===== config.mk =====
export PLATFORM = ihp-sg13g2
export DESIGN_NAME = popcount_burst_arbiter_flat
export DESIGN_NICKNAME = d
export VERILOG_FILES = /design/src/rtl/popcount_burst_arbiter_if.sv /design/src/rtl/popcount_burst_arbiter.sv /design/src/flat_wrapper.sv
export SDC_FILE = /design/constraint.sdc
export NUM_CORES = 1
export LEC_CHECK = 0
export ABC_AREA = 1
export BUFFER_PORTS_ARGS = -buffer_cell sg13g2_buf_2
export CAP_MARGIN = 20
export CORE_ASPECT_RATIO = 1.5
export CORE_MARGIN = 24
export CORE_UTILIZATION = 47
export CTS_CLUSTER_SIZE = 6
export DETAILED_ROUTE_END_ITERATION = 10
export PLACE_DENSITY = 0.66
export SLEW_MARGIN = 15
export SYNTH_ARGS = -nofsm -noshare
export SYNTH_HDL_FRONTEND = slang
export SYNTH_SLANG_ARGS = --single-unit

===== constraint.sdc =====
create_clock -name clk_i -period 2.8 [get_ports clk_i]
set_clock_uncertainty 0.2 [all_clocks]
set_input_delay 0.28 -clock clk_i [delete_from_list [all_inputs] [get_ports clk_i]]
set_output_delay 0.28 -clock clk_i [all_outputs]
set_load 0.005 [all_outputs]

===== src/rtl/popcount_burst_arbiter_if.sv =====
// Bundle of requester-side and result-side signals for popcount_burst_arbiter.
// slave = the arbiter's view, master = the view of whoever drives requests
// and consumes results.
interface popcount_burst_arbiter_if #(
  parameter int WIDTH_I   = 8,
  parameter int NUM_REQ   = 3,
  parameter int MAX_BEATS = 16
);
  localparam int ID_W   = $clog2(NUM_REQ);
  localparam int BEAT_W = $clog2(MAX_BEATS + 1);
  localparam int ACC_W  = $clog2(WIDTH_I * MAX_BEATS + 1);

  logic [NUM_REQ-1:0]         req_valid_i;
  logic [NUM_REQ*WIDTH_I-1:0] req_data_i;
  logic [NUM_REQ-1:0]         req_last_i;
  logic [NUM_REQ-1:0]         req_ready_o;
  logic                       res_valid_o;
  logic                       res_ready_i;
  logic [ID_W-1:0]            res_id_o;
  logic [ACC_W-1:0]           res_ones_o;
  logic [ACC_W-1:0]           res_zeros_o;
  logic [BEAT_W-1:0]          res_beats_o;
  logic                       res_ovf_o;

  modport slave (
    input  req_valid_i, req_data_i, req_last_i, res_ready_i,
    output req_ready_o, res_valid_o, res_id_o, res_ones_o, res_zeros_o,
           res_beats_o, res_ovf_o
  );

  modport master (
    output req_valid_i, req_data_i, req_last_i, res_ready_i,
    input  req_ready_o, res_valid_o, res_id_o, res_ones_o, res_zeros_o,
           res_beats_o, res_ovf_o
  );
endinterface


===== src/rtl/popcount_burst_arbiter.sv =====
// popcount_burst_arbiter: round-robin arbiter that locks one requester per
// burst, popcounts every accepted beat through a single shared
// zeros_ones_count datapath and emits a tagged ones/zeros/beats result.
// Bursts that reach MAX_BEATS without a last beat are cut and flagged; the
// remaining beats of that requester compete again as a fresh burst.

// Combinational ones/zeros counter for one data word.
module zeros_ones_count #(
  parameter  int WIDTH_I = 8,
  localparam int CNT_W   = $clog2(WIDTH_I + 1)
) (
  input  logic [WIDTH_I-1:0] i_data,
  output logic [CNT_W-1:0]   o_ones,
  output logic [CNT_W-1:0]   o_zeros
);
  function automatic logic [CNT_W-1:0] f_popcount(input logic [WIDTH_I-1:0] d);
    logic [CNT_W-1:0] c;
    c = '0;
    for (int k = 0; k < WIDTH_I; k++) begin
      c = c + CNT_W'(d[k]);
    end
    return c;
  endfunction

  assign o_ones  = f_popcount(i_data);
  assign o_zeros = CNT_W'(WIDTH_I) - o_ones;
endmodule

module popcount_burst_arbiter #(
  parameter int WIDTH_I   = 8,
  parameter int NUM_REQ   = 3,
  parameter int MAX_BEATS = 16
) (
  input  logic                     clk_i,
  input  logic                     rst_n_i,
  popcount_burst_arbiter_if.slave  bus
);
  localparam int ID_W   = $clog2(NUM_REQ);
  localparam int BEAT_W = $clog2(MAX_BEATS + 1);
  localparam int ACC_W  = $clog2(WIDTH_I * MAX_BEATS + 1);
  localparam int CNT_W  = $clog2(WIDTH_I + 1);

  typedef enum logic [1:0] {
    S_IDLE   = 2'd0,
    S_BURST  = 2'd1,
    S_RESULT = 2'd2
  } state_t;

  // Lowest set index of a request vector (vector assumed non-zero when used).
  function automatic logic [ID_W-1:0] f_lowest(input logic [NUM_REQ-1:0] v);
    logic [ID_W-1:0] r;
    r = '0;
    for (int j = NUM_REQ - 1; j >= 0; j--) begin
      if (v[j]) r = ID_W'(j);
    end
    return r;
  endfunction

  state_t              r_state;
  logic [ID_W-1:0]     r_ptr;
  logic [ID_W-1:0]     r_grant;
  logic [NUM_REQ-1:0]  r_ready;
  logic [ACC_W-1:0]    r_ones_acc;
  logic [ACC_W-1:0]    r_zeros_acc;
  logic [BEAT_W-1:0]   r_beats;
  logic                r_res_valid;
  logic [ID_W-1:0]     r_res_id;
  logic [ACC_W-1:0]    r_res_ones;
  logic [ACC_W-1:0]    r_res_zeros;
  logic [BEAT_W-1:0]   r_res_beats;
  logic                r_res_ovf;

  logic [NUM_REQ-1:0]  w_mask_hi;
  logic [NUM_REQ-1:0]  w_cand_hi;
  logic [ID_W-1:0]     w_next_grant;
  logic [NUM_REQ-1:0]  w_grant_onehot;
  logic                w_any_req;
  logic [WIDTH_I-1:0]  w_gdata;
  logic [CNT_W-1:0]    w_cnt_ones;
  logic [CNT_W-1:0]    w_cnt_zeros;
  logic                w_xfer;
  logic                w_last;
  logic [ACC_W-1:0]    w_ones_nxt;
  logic [ACC_W-1:0]    w_zeros_nxt;
  logic [BEAT_W-1:0]   w_beats_nxt;
  logic                w_burst_end;

  // Round-robin pick: first valid index strictly above the pointer, else wrap to the lowest valid.
  always_comb begin
    w_mask_hi = '0;
    for (int j = 0; j < NUM_REQ; j++) begin
      w_mask_hi[j] = (ID_W'(j) > r_ptr);
    end
    w_cand_hi      = bus.req_valid_i & w_mask_hi;
    w_any_req      = |bus.req_valid_i;
    w_next_grant   = (|w_cand_hi) ? f_lowest(w_cand_hi) : f_lowest(bus.req_valid_i);
    w_grant_onehot = {{(NUM_REQ-1){1'b0}}, 1'b1} << w_next_grant;
  end

  // Granted-data mux; r_ready is one-hot on the grant during a burst and zero otherwise.
  always_comb begin
    w_gdata = '0;
    for (int j = 0; j < NUM_REQ; j++) begin
      w_gdata = w_gdata | (bus.req_data_i[j*WIDTH_I +: WIDTH_I] & {WIDTH_I{r_ready[j]}});
    end
  end

  zeros_ones_count #(.WIDTH_I(WIDTH_I)) u_count (
    .i_data  (w_gdata),
    .o_ones  (w_cnt_ones),
    .o_zeros (w_cnt_zeros)
  );

  assign w_xfer      = (r_state == S_BURST) && (|(bus.req_valid_i & r_ready));
  assign w_last      = |(bus.req_last_i & r_ready);
  assign w_ones_nxt  = r_ones_acc + ACC_W'(w_cnt_ones);
  assign w_zeros_nxt = r_zeros_acc + ACC_W'(w_cnt_zeros);
  assign w_beats_nxt = r_beats + BEAT_W'(1);
  assign w_burst_end = w_last || (w_beats_nxt == BEAT_W'(MAX_BEATS));

  // Arbitration / burst / result FSM with all outputs registered.
  always_ff @(posedge clk_i or negedge rst_n_i) begin
    if (!rst_n_i) begin
      r_state     <= S_IDLE;
      r_ptr       <= ID_W'(NUM_REQ - 1);
      r_grant     <= '0;
      r_ready     <= '0;
      r_ones_acc  <= '0;
      r_zeros_acc <= '0;
      r_beats     <= '0;
      r_res_valid <= 1'b0;
      r_res_id    <= '0;
      r_res_ones  <= '0;
      r_res_zeros <= '0;
      r_res_beats <= '0;
      r_res_ovf   <= 1'b0;
    end else begin
      case (r_state)
        S_IDLE: begin
          if (w_any_req) begin
            r_grant     <= w_next_grant;
            r_ready     <= w_grant_onehot;
            r_ones_acc  <= '0;
            r_zeros_acc <= '0;
            r_beats     <= '0;
            r_state     <= S_BURST;
          end
        end
        S_BURST: begin
          if (w_xfer) begin
            r_ones_acc  <= w_ones_nxt;
            r_zeros_acc <= w_zeros_nxt;
            r_beats     <= w_beats_nxt;
            if (w_burst_end) begin
              r_ready     <= '0;
              r_res_valid <= 1'b1;
              r_res_id    <= r_grant;
              r_res_ones  <= w_ones_nxt;
              r_res_zeros <= w_zeros_nxt;
              r_res_beats <= w_beats_nxt;
              r_res_ovf   <= ~w_last;
              r_state     <= S_RESULT;
            end
          end
        end
        S_RESULT: begin
          if (bus.res_ready_i) begin
            r_res_valid <= 1'b0;
            r_ptr       <= r_grant;
            r_state     <= S_IDLE;
          end
        end
        default: begin
          r_ready     <= '0;
          r_res_valid <= 1'b0;
          r_state     <= S_IDLE;
        end
      endcase
    end
  end

  assign bus.req_ready_o = r_ready;
  assign bus.res_valid_o = r_res_valid;
  assign bus.res_id_o    = r_res_id;
  assign bus.res_ones_o  = r_res_ones;
  assign bus.res_zeros_o = r_res_zeros;
  assign bus.res_beats_o = r_res_beats;
  assign bus.res_ovf_o   = r_res_ovf;
endmodule


===== src/flat_wrapper.sv =====
// flat-port wrapper written by rule: the top's interface ports become plain ports
module popcount_burst_arbiter_flat 
#(
  parameter int WIDTH_I   = 8,
  parameter int NUM_REQ   = 3,
  parameter int MAX_BEATS = 16
)
  (clk_i, rst_n_i, bus_req_valid_i, bus_req_data_i, bus_req_last_i, bus_res_ready_i, bus_req_ready_o, bus_res_valid_o, bus_res_id_o, bus_res_ones_o, bus_res_zeros_o, bus_res_beats_o, bus_res_ovf_o);
  popcount_burst_arbiter_if #(.WIDTH_I(WIDTH_I), .NUM_REQ(NUM_REQ), .MAX_BEATS(MAX_BEATS)) bus_i ();
  input  logic clk_i;
  input  logic rst_n_i;
  input wire logic [$bits(bus_i.req_valid_i)-1:0] bus_req_valid_i;
  input wire logic [$bits(bus_i.req_data_i)-1:0] bus_req_data_i;
  input wire logic [$bits(bus_i.req_last_i)-1:0] bus_req_last_i;
  input wire logic [$bits(bus_i.res_ready_i)-1:0] bus_res_ready_i;
  output wire logic [$bits(bus_i.req_ready_o)-1:0] bus_req_ready_o;
  output wire logic [$bits(bus_i.res_valid_o)-1:0] bus_res_valid_o;
  output wire logic [$bits(bus_i.res_id_o)-1:0] bus_res_id_o;
  output wire logic [$bits(bus_i.res_ones_o)-1:0] bus_res_ones_o;
  output wire logic [$bits(bus_i.res_zeros_o)-1:0] bus_res_zeros_o;
  output wire logic [$bits(bus_i.res_beats_o)-1:0] bus_res_beats_o;
  output wire logic [$bits(bus_i.res_ovf_o)-1:0] bus_res_ovf_o;
  assign bus_i.req_valid_i = bus_req_valid_i;
  assign bus_i.req_data_i = bus_req_data_i;
  assign bus_i.req_last_i = bus_req_last_i;
  assign bus_i.res_ready_i = bus_res_ready_i;
  assign bus_req_ready_o = bus_i.req_ready_o;
  assign bus_res_valid_o = bus_i.res_valid_o;
  assign bus_res_id_o = bus_i.res_id_o;
  assign bus_res_ones_o = bus_i.res_ones_o;
  assign bus_res_zeros_o = bus_i.res_zeros_o;
  assign bus_res_beats_o = bus_i.res_beats_o;
  assign bus_res_ovf_o = bus_i.res_ovf_o;
  popcount_burst_arbiter #(.WIDTH_I(WIDTH_I), .NUM_REQ(NUM_REQ), .MAX_BEATS(MAX_BEATS)) u_core (.clk_i(clk_i), .rst_n_i(rst_n_i), .bus(bus_i));
endmodule

### After elaboration in Yosys (flattened, before gate mapping)

Cells that the tools add are included.

* register bits after elaboration: 55
* latch bits: 0
* RAM bits: 0
* memory bits (read-only): 0
* bits of input ports: 33
* logic and storage cells: 88
* memories: 0

* $add $sub $neg: 11
* multipliers: 0
* divide/modulo/power cells: 0
* order comparisons: 2
* eq/ne operators: 7
* shifts and indexed selects: 1
* mux-type cells: 28
* bitwise logic cells: 11
* reductions and logical operators: 15

Operators with widths (number)
* 8-bit case mux with 2 select lines: 2
* 8-bit bitwise AND: 3
* 8-bit 2-to-1 mux: 3
* 2-bit 2-to-1 mux: 11
* 4-bit by 1-bit adder with 4-bit output: 4
* 8-bit by 4-bit adder with 8-bit output: 2
* 8-bit OR: 2
* 4-bit AND reduction: 3
* 3-bit OR reduction: 4
* 5-bit 2-to-1 mux: 2
* 5-bit case mux with 2 select lines: 1
* 3-bit bitwise AND: 3
* 3-bit 2-to-1 mux: 3
* 3-bit case mux with 3 select lines: 1
* 2-bit by 1-bit != test with 1-bit output (second input constant): 3
* 2-bit case mux with 3 select lines: 1
* 3-bit AND reduction: 2
* 5-bit by 1-bit adder with 5-bit output (second input constant): 1
* 5-bit equality test (second input constant): 1
* 3-bit by 1-bit adder with 4-bit output: 1
* 2-bit AND reduction: 2
* 4-bit subtractor (first input constant): 1
* 2-bit by 1-bit adder with 3-bit output: 1
* 1-bit 2-to-1 mux: 3
* other kinds (13): 15

### Depth between registers and ports, before layout

Gate-level depths: netlist (run 1).

* depth in word-level cells: 14
* depth in mapped cells: 28
* gate-level depth less buffers: 27

### Hierarchy

A second synthesis (run 1) with hierarchy kept.

* cells, all modules: 377
* area, all modules: 5615.6 µm²

Modules (own cells, without submodules)
* popcount_burst_arbiter: instances 1, cells an instance 314, area each 5083.9 µm²
* zeros_ones_count: instances 1, cells an instance 63, area each 531.6 µm²

### Worst setup path before layout (run 1)

OpenSTA, ideal clock, no wires.

* path kind: input -> register
* from: input bus_req_data_i[18]
* to: register u_core.r_ones_acc[7]
* library setup time: 0.119 ns
* arrival time: 2.167 ns
* data required time: 2.481 ns
* slack: 0.314 ns
* cell stages on the path: 22
* path through: nand2_1 nand3_1 nand2_2 nand3_1 nand3_1 nand3_1 and2_1 xnor2_1 xor2_1 nand2_2 nand2_2 xnor2_1 a21oi_2 o21ai_1 nand2_1 nand2_2 nand2_2 inv_2 nand3_1 xnor2_1 nand2_1 nand2_1

* longest elaborated chain between the ends: 11

Ends and longest elaborated chain
* start, declared: line flat_wrapper.sv:13 `input wire logic [$bits(bus_i.req_data_i)-1:0] bus_req_data_i;`
* 8-bit bitwise AND: line popcount_burst_arbiter.sv:104 `w_gdata = w_gdata | (bus.req_data_i[j*WIDTH_I +: WIDTH_I] & {WIDTH_I{r_ready[j]}});`
* 8-bit OR: line popcount_burst_arbiter.sv:104
* 2-bit by 1-bit adder with 3-bit output: line popcount_burst_arbiter.sv:20 `c = c + CNT_W'(d[k]);`
* 3-bit by 1-bit adder with 4-bit output: line popcount_burst_arbiter.sv:20
* 4-bit by 1-bit adder with 4-bit output (4 in a row): line popcount_burst_arbiter.sv:20
* 8-bit by 4-bit adder with 8-bit output: line popcount_burst_arbiter.sv:116 `assign w_ones_nxt = r_ones_acc + ACC_W'(w_cnt_ones);`
* 8-bit 2-to-1 mux: line popcount_burst_arbiter.sv:150 `if (w_xfer) begin`
* 8-bit case mux with 2 select lines: line popcount_burst_arbiter.sv:138 `case (r_state)`
* end signal, assigned: line popcount_burst_arbiter.sv:151 `r_ones_acc <= w_ones_nxt;`
* end, declared: line popcount_burst_arbiter.sv:63 `logic [ACC_W-1:0] r_ones_acc;`

Every way passes these cells. The select of a mux whose other input is x is not followed.
A chain may end at the register's enable or synchronous reset.

### Worst setup path after layout (run 1)

* from: register u_core.r_ready[1], in the netlist u_core.bus.req_ready_o[1]
* to: register u_core.r_zeros_acc[7]

* longest elaborated chain between the ends: 14

Ends and longest elaborated chain
* start, declared: line popcount_burst_arbiter.sv:62 `logic [NUM_REQ-1:0] r_ready;`
* start signal, assigned: line popcount_burst_arbiter.sv:142 `r_ready <= w_grant_onehot;`
* 8-bit bitwise AND: line popcount_burst_arbiter.sv:104
* 8-bit OR (2 in a row): line popcount_burst_arbiter.sv:104
* 1-bit by 1-bit adder with 2-bit output: line popcount_burst_arbiter.sv:20
* 2-bit by 1-bit adder with 3-bit output: line popcount_burst_arbiter.sv:20
* 3-bit by 1-bit adder with 4-bit output: line popcount_burst_arbiter.sv:20
* 4-bit by 1-bit adder with 4-bit output (4 in a row): line popcount_burst_arbiter.sv:20
* 4-bit subtractor: line popcount_burst_arbiter.sv:26 `assign o_zeros = CNT_W'(WIDTH_I) - o_ones;`
* 8-bit by 4-bit adder with 8-bit output: line popcount_burst_arbiter.sv:117 `assign w_zeros_nxt = r_zeros_acc + ACC_W'(w_cnt_zeros);`
* 8-bit 2-to-1 mux: line popcount_burst_arbiter.sv:150
* 8-bit case mux with 2 select lines: line popcount_burst_arbiter.sv:138
* end signal, assigned: line popcount_burst_arbiter.sv:152 `r_zeros_acc <= w_zeros_nxt;`
* end, declared: line popcount_burst_arbiter.sv:64 `logic [ACC_W-1:0] r_zeros_acc;`

Several ways; a longest one is shown, not always the timed one. The select of a mux whose other input is x is not followed.

==> results of run 1 <==
-- area by class of cell --
type | count | share of cell area, %
clock inverters | 1 | 0.0829
clock buffers | 9 | 1.99
multi-input cells | 279 | 39.8
flip-flops and latches | 55 | 41.1
inverters | 45 | 3.81
repair buffers | 104 | 13.2
-- how the worst max path moves through the flow --
stage / startpoint / end / slack (ns) / cells after the start
after global placement: bus_req_data_i[18] / u_core.bus.res_zeros_o[7] / 0.006 / 23
after floorplan: bus_req_data_i[18] / u_core.r_ones_acc[7] / 0.31 / 22
after CTS: u_core.bus.req_ready_o[2] / u_core.bus.res_zeros_o[7] / 0.0006 / 23
after detailed placement: bus_req_data_i[18] / u_core.bus.res_zeros_o[7] / -0.08 / 23
final: u_core.bus.req_ready_o[1] / u_core.r_zeros_acc[7] / 0.07 / 26
after global routing: u_core.bus.req_ready_o[1] / u_core.r_zeros_acc[7] / -0.18 / 23
-- state kept, by name (all words and copies together), names as in the netlist, 3 cells and up --
register                count
u_core.r_zeros_acc          8
u_core.bus.res_ones_o       8
u_core.r_ones_acc           8
u_core.bus.res_zeros_o      8
u_core.bus.res_beats_o      5
u_core.r_beats              5
u_core.bus.req_ready_o      3
-- cells in the final DEF, fill, tap and decap left out, types with 15 or more instances in the layout --
cell type / netlist / layout
nand2_2: 11 / 24
buf_2: 1 / 62
buf_1: 5 / 42
nand3_1: 37 / 37
inv_1: 43 / 43
a21oi_1: 15 / 15
xnor2_1: 19 / 19
nand2_1: 99 / 86
o21ai_1: 37 / 37
nor2_1: 21 / 21
dfrbpq_1: 55 / 52
-- kinds of logic (layout without fill, tap and decap cells) --
family | after synthesis | count (layout)
and+or+nand+nor | 197 | 197
xor gates and xnor gates | 22 | 22
DFF | 55 | 55
AOI/OAI and AO/OA | 55 | 55
muxes | 5 | 5
buffers and inverters | 54 | 159
-- power by group through the flow --
stage / Combinational [mW] / Clock [mW] / Sequential (mW)
floorplan: 1.17 / 0 / 1.46
global placement: 1.50 / 0 / 1.48
detailed placement: 1.53 / 0 / 1.48
CTS: 1.57 / 0.291 / 1.46
global route: 1.91 / 0.316 / 1.48
finish: 1.69 / 0.281 / 1.46
-- through the flow --
stage / area [sq um] / hold WS [ns]
2_1_floorplan: 5610 / 0.0577
3_5_place_dp: 6230 / 0.0798
3_3_place_gp: 6230 / 0.0775
5_1_grt: 6570 / 0.0457
6_report: 6570 / 0.0648
4_1_cts: 6380 / 0.0543
-- routing by layer --
layer | part of all wire, % | GRT usage [%]
Metal2 | 56 | 15.2
Metal3 | 43 | 9.18
Metal4 | 0.99 | 0
Metal5 | 0 | 0
-- timing repair --
item / in CTS / in global routing
gates resized for setup: 0 / 22
setup endpoints to repair: 4 / 18
setup buffers: 2 / 17
pin swaps: 2 / 14
==> results.ini, run 1 <==
[setup_path]
critPathMaxStageDelay_ns = 0.22
cp_slowest_cell = dfrbpq_2
start_kind = register
crit_fanout = 6
rrSetupSlack_ns = 0.07
ff2ff_path_depth = 26
critPathKind = register to register
reg2reg_to = u_core.r_zeros_acc[7]
cp_top_family = simple AND/OR/NAND/NOR gates
arrival_ns = 2.65
cp.buffers_inverters = 3
regToRegStartpoint = u_core.bus.req_ready_o[1]
cpMostUsedCell = nand2_2
cp.required_ns = 2.72
critPathCaptureType = register

[synthesis]
synth_top_area_share_pct = 48.0
synth-simple-area-share_pct = 29.0
synthTopCellsByArea = dfrbpq_1 (48%), nand2_1 (13%), nand3_1 (6.0%)
yosysTopAreaCell = dfrbpq_1
yosysSeqAreaShare_pct = 48.0
synth_mux_area_share_pct = 1.62
synth_compound_area_share_pct = 9.18
ys_warn_count = 1
synth_ff_type = dfrbpq_1
ys_ff_latch = 55
yosysMostFrequentCell = nand2_1
synth_cell_type_count = 26
syn_area_per_cell_sq_um = 14.5
synthTopCellsByCount = nand2_1 (99), dfrbpq_1 (55), inv_1 (43)
synthesis.area_sq_um = 5610
syn_nets = 421
synth_comb_area_leader = simple AND/OR/NAND/NOR gates
synth_xor_area_share_pct = 5.69
netlist_instances = 388

[route]
wl_metal4_um = 108
wirelength_um = 10900
drc = 0
drt-initial-drc-count = 99
wl_per_cell_um = 22.2
via_count = 2786
first_pass_iters = 4
via_per_inst = 5.65
ant_nets = 0
wl_metal2_um = 6170
metal3_length_um = 4650

[power]
intPower_mw = 2.19
seq_power_share_pct = 42.6
pwr-share-comb_pct = 49.2
leakage_nw = 328
switching_share_pct = 36.2
power_switching_mw = 1.24
irDropWorstVdd_mv = 5.04
powerDensity_nw_per_um2 = 523
power.total_mw = 3.43
p_clk_share_pct = 8.2

[clock_network]
hold_buffers = 0
clock_sinks = 55
h-tree-depth = 3
cts_tree = built
clk_pin_slew_ns = 0.05
clock-root-buffer = buf_4
clk_path_buf_depth = 2
numCtsBuffers = 9
clk_latency_ns = 0.23

[finish]
utilization_pct = 57.6
fillers = 667
drive_above_1_share_pct = 21.7
area_delta_synth_final_pct = 17.0
final-seq-area_sq_um = 2700
finalNetCount = 527
multi_input_area_sq_um = 2620
instances_no_fill = 493
diodes = 0

[die]
taps = 0
initial_core_util_pct = 49.2
dieArea_sq_um = 25000
coreArea_sq_um = 11400
die_h_um = 182
die_w_um = 137
row_count = 34
ioPinCount = 61

[grt]
grt_pass1_wl_um = 17200
grt_max_degree = 9
antenna_found_initial = 0
grt_usage_pct = 5.92
grt_pass1_vias = 2823
grt-ovfl-total = 0

[job]
max_cap_viol_count = 0

[sta]
setup_tns_ns = 0
setup_slack_ns = 0.0700
slew-limit-headroom_pct = 85.8
fin_crit_ns = 2.73
maxSlewViolCount = 0
rsz0062_at_grt = yes
finalHoldViolCount = 0
fmax_mhz = 366
worst_pin_slew_ns = 0.356
fin_crit_sh_pct = 97.5
setup_viol_count_final = 0
drv_fanout = 0

[place]
place_hpwl_um = 8520
place_congestion = 0.542
place_worst_setup_slack_ns = -0.0786
dp.cells = 465
port_buffers = 60

[run_status]
status = complete, no violations

[worst_hold_path]
hp-class = input pin to asynchronous set/reset pin

Note: power is estimated with default switching activity, not from simulation.
==> run 2, diff against run 1 <==
--- a/config.mk
+++ b/config.mk
@@ -10,10 +10,10 @@
 export CAP_MARGIN = 20
 export CORE_ASPECT_RATIO = 1.5
 export CORE_MARGIN = 24
-export CORE_UTILIZATION = 47
+export CORE_UTILIZATION = 56
 export CTS_CLUSTER_SIZE = 6
 export DETAILED_ROUTE_END_ITERATION = 10
-export PLACE_DENSITY = 0.66
+export PLACE_DENSITY = 0.77
 export SLEW_MARGIN = 15
 export SYNTH_ARGS = -nofsm -noshare
 export SYNTH_HDL_FRONTEND = slang
==> run 2 against run 1 <==
Effect of this change: routed wire length down 0.18%; final area grew 1.0%; flip-flop and latch count is the same; worst hold slack got worse by 0.027 ns; core utilization rose by 12 points; global-route usage is 0.73 points higher; die area shrank 11%; register-to-register slack got worse by 0.02 ns; critical path type unchanged; largest cell class unchanged.
==> results.ini, run 2 (same netlist as run 1, synthesis figures left out) <==
[run_status]
status = complete, no violations

[die]
initial_core_util_pct = 58.7
die_h_um = 171
row_count = 31
coreArea_sq_um = 9560
die_w_um = 130
taps = 0
dieArea_sq_um = 22100
ioPinCount = 61

[grt]
grt-ovfl-total = 0
grt_pass1_vias = 2818
grt_pass1_wl_um = 17100
grt_usage_pct = 6.65
antenna_found_initial = 0
grt_max_degree = 9

[route]
ant_nets = 0
wirelength_um = 10900
via_count = 2894
drc = 0
wl_per_cell_um = 21.7
first_pass_iters = 4
via_per_inst = 5.75
drt-initial-drc-count = 136

[sta]
fin_crit_ns = 2.75
fmax_mhz = 364
drv_fanout = 0
maxSlewViolCount = 0
setup_viol_count_final = 0
finalHoldViolCount = 0
slew-limit-headroom_pct = 87.3
worst_pin_slew_ns = 0.318
rsz0062_at_grt = yes
fin_crit_sh_pct = 98.2

[power]
powerDensity_nw_per_um2 = 532
irDropWorstVdd_mv = 3.85
leakage_nw = 212

[finish]
instances_no_fill = 503
area_delta_synth_final_pct = 18.3
drive_above_1_share_pct = 20.9
diodes = 0
design_area_sq_um = 6640
finalNetCount = 537
final_cell_mix = nand2_1 (88), buf_2 (61), buf_1 (53)
final_common_cell = nand2_1

[setup_path]
critPathCaptureType = register
crit_fanout = 8
start_kind = register
cpMostUsedCell = nand2_2
cp.required_ns = 2.71
arrival_ns = 2.66
regToRegStartpoint = u_core.bus.req_ready_o[1]
rrSetupSlack_ns = 0.05
critPathMaxStageDelay_ns = 0.23
crit_chain = nand2_2 -> nand3_1 -> nand2_1 -> nand3_1 -> nand3_1 -> nand3_1 -> and2_1 -> xnor2_1 -> xor2_1 -> nand2_2 -> nand2_2 -> nand2_2 -> inv_2 -> nand4_1 -> xnor2_1 -> buf_1 -> nand2_2 -> nand2_2 -> nand4_1 -> buf_2 -> nand3_1 -> nand2_1
cp_slowest_cell = dfrbpq_2
reg2reg_to = u_core.bus.res_zeros_o[6]
ff2ff_path_depth = 22
critPathKind = register to register

[clock_network]
clock-root-buffer = buf_4
h-tree-depth = 3
numCtsBuffers = 9
clock_sinks = 55
clk_pin_slew_ns = 0.05
clk_latency_ns = 0.23
hold_buffers = 0
cts_tree = built
clk_path_buf_depth = 2

[place]
place_hpwl_um = 8620
place_congestion = 0.556
port_buffers = 60
dpl-instance-area_sq_um = 6240
dp.cells = 466

[job]
max_cap_viol_count = 0

[worst_hold_path]
hp-class = input pin to asynchronous set/reset pin

run 2: worst max-delay path, delay by kind of cell (launching register included):
| family | cells | cell delay, ns |
|---|---|---|
| XOR/XNOR | 3 | 0.52 |
| buffers and inverters | 3 | 0.29 |
| flip-flops | 1 | 0.23 |
| AND/OR/NAND/NOR | 16 | 1.40 |
run 2: final cells by class:
type	count	area [sq um]
Sequential cell	55	2700
Fill cell	504	2920
Multi-Input combinational cell	279	2610
Inverter	45	250
Clock buffer	9	131
Clock inverter	1	5.44
Timing Repair Buffer	114	938
run 2: what timing repair did:
item,4_1_cts,5_1_grt
setup endpoints to repair,0,18
gates resized for setup,0,20
setup buffers,0,27
run 2: worst max path at each step:
stage / from / end / slack (ns) / cells past startpoint
floorplan: bus_req_data_i[18] / u_core.r_ones_acc[7] / 0.31 / 22
global placement: bus_req_data_i[18] / u_core.bus.res_zeros_o[6] / 0.08 / 22
detailed placement: bus_req_data_i[18] / u_core.bus.res_ones_o[7] / -0.03 / 23
CTS: u_core.bus.req_ready_o[0] / u_core.bus.res_ones_o[7] / 0.01 / 22
global route: u_core.bus.req_ready_o[1] / u_core.bus.res_ones_o[7] / -0.25 / 22
finish: u_core.bus.req_ready_o[1] / u_core.bus.res_zeros_o[6] / 0.05 / 22
run 2: stage by stage:
step / hold WS (ns) / setup TNS (ns) / total power, mW / setup slack [ns] / util (%)
2_1_floorplan: 0.0577 / 0 / 2.63 / 0.314 / -
3_3_place_gp: 0.0754 / 0 / 2.99 / 0.0836 / 65.2
3_5_place_dp: 0.0799 / -0.0648 / 3.04 / -0.0316 / 65.2
4_1_cts: 0.0273 / 0 / 3.33 / 0.0146 / 66.7
5_1_grt: 0.0169 / -2.15 / 3.77 / -0.254 / 69.4
6_report: 0.0376 / 0 / 3.53 / 0.0495 / 69.4
run 2: per-layer routing:
layer   wire length (um)  track usage [%]
Metal3              4530             10.1
Metal5                 0                0
Metal2              6100             17.0
Metal4               281            0.461
run 2: report_power, final:
part	total (mW)	switching (mW)	internal, mW
registers	1.47	0.0865	1.38
logic	1.79	1.06	0.727
clock network	0.276	0.156	0.120
total	3.53	1.30	2.23
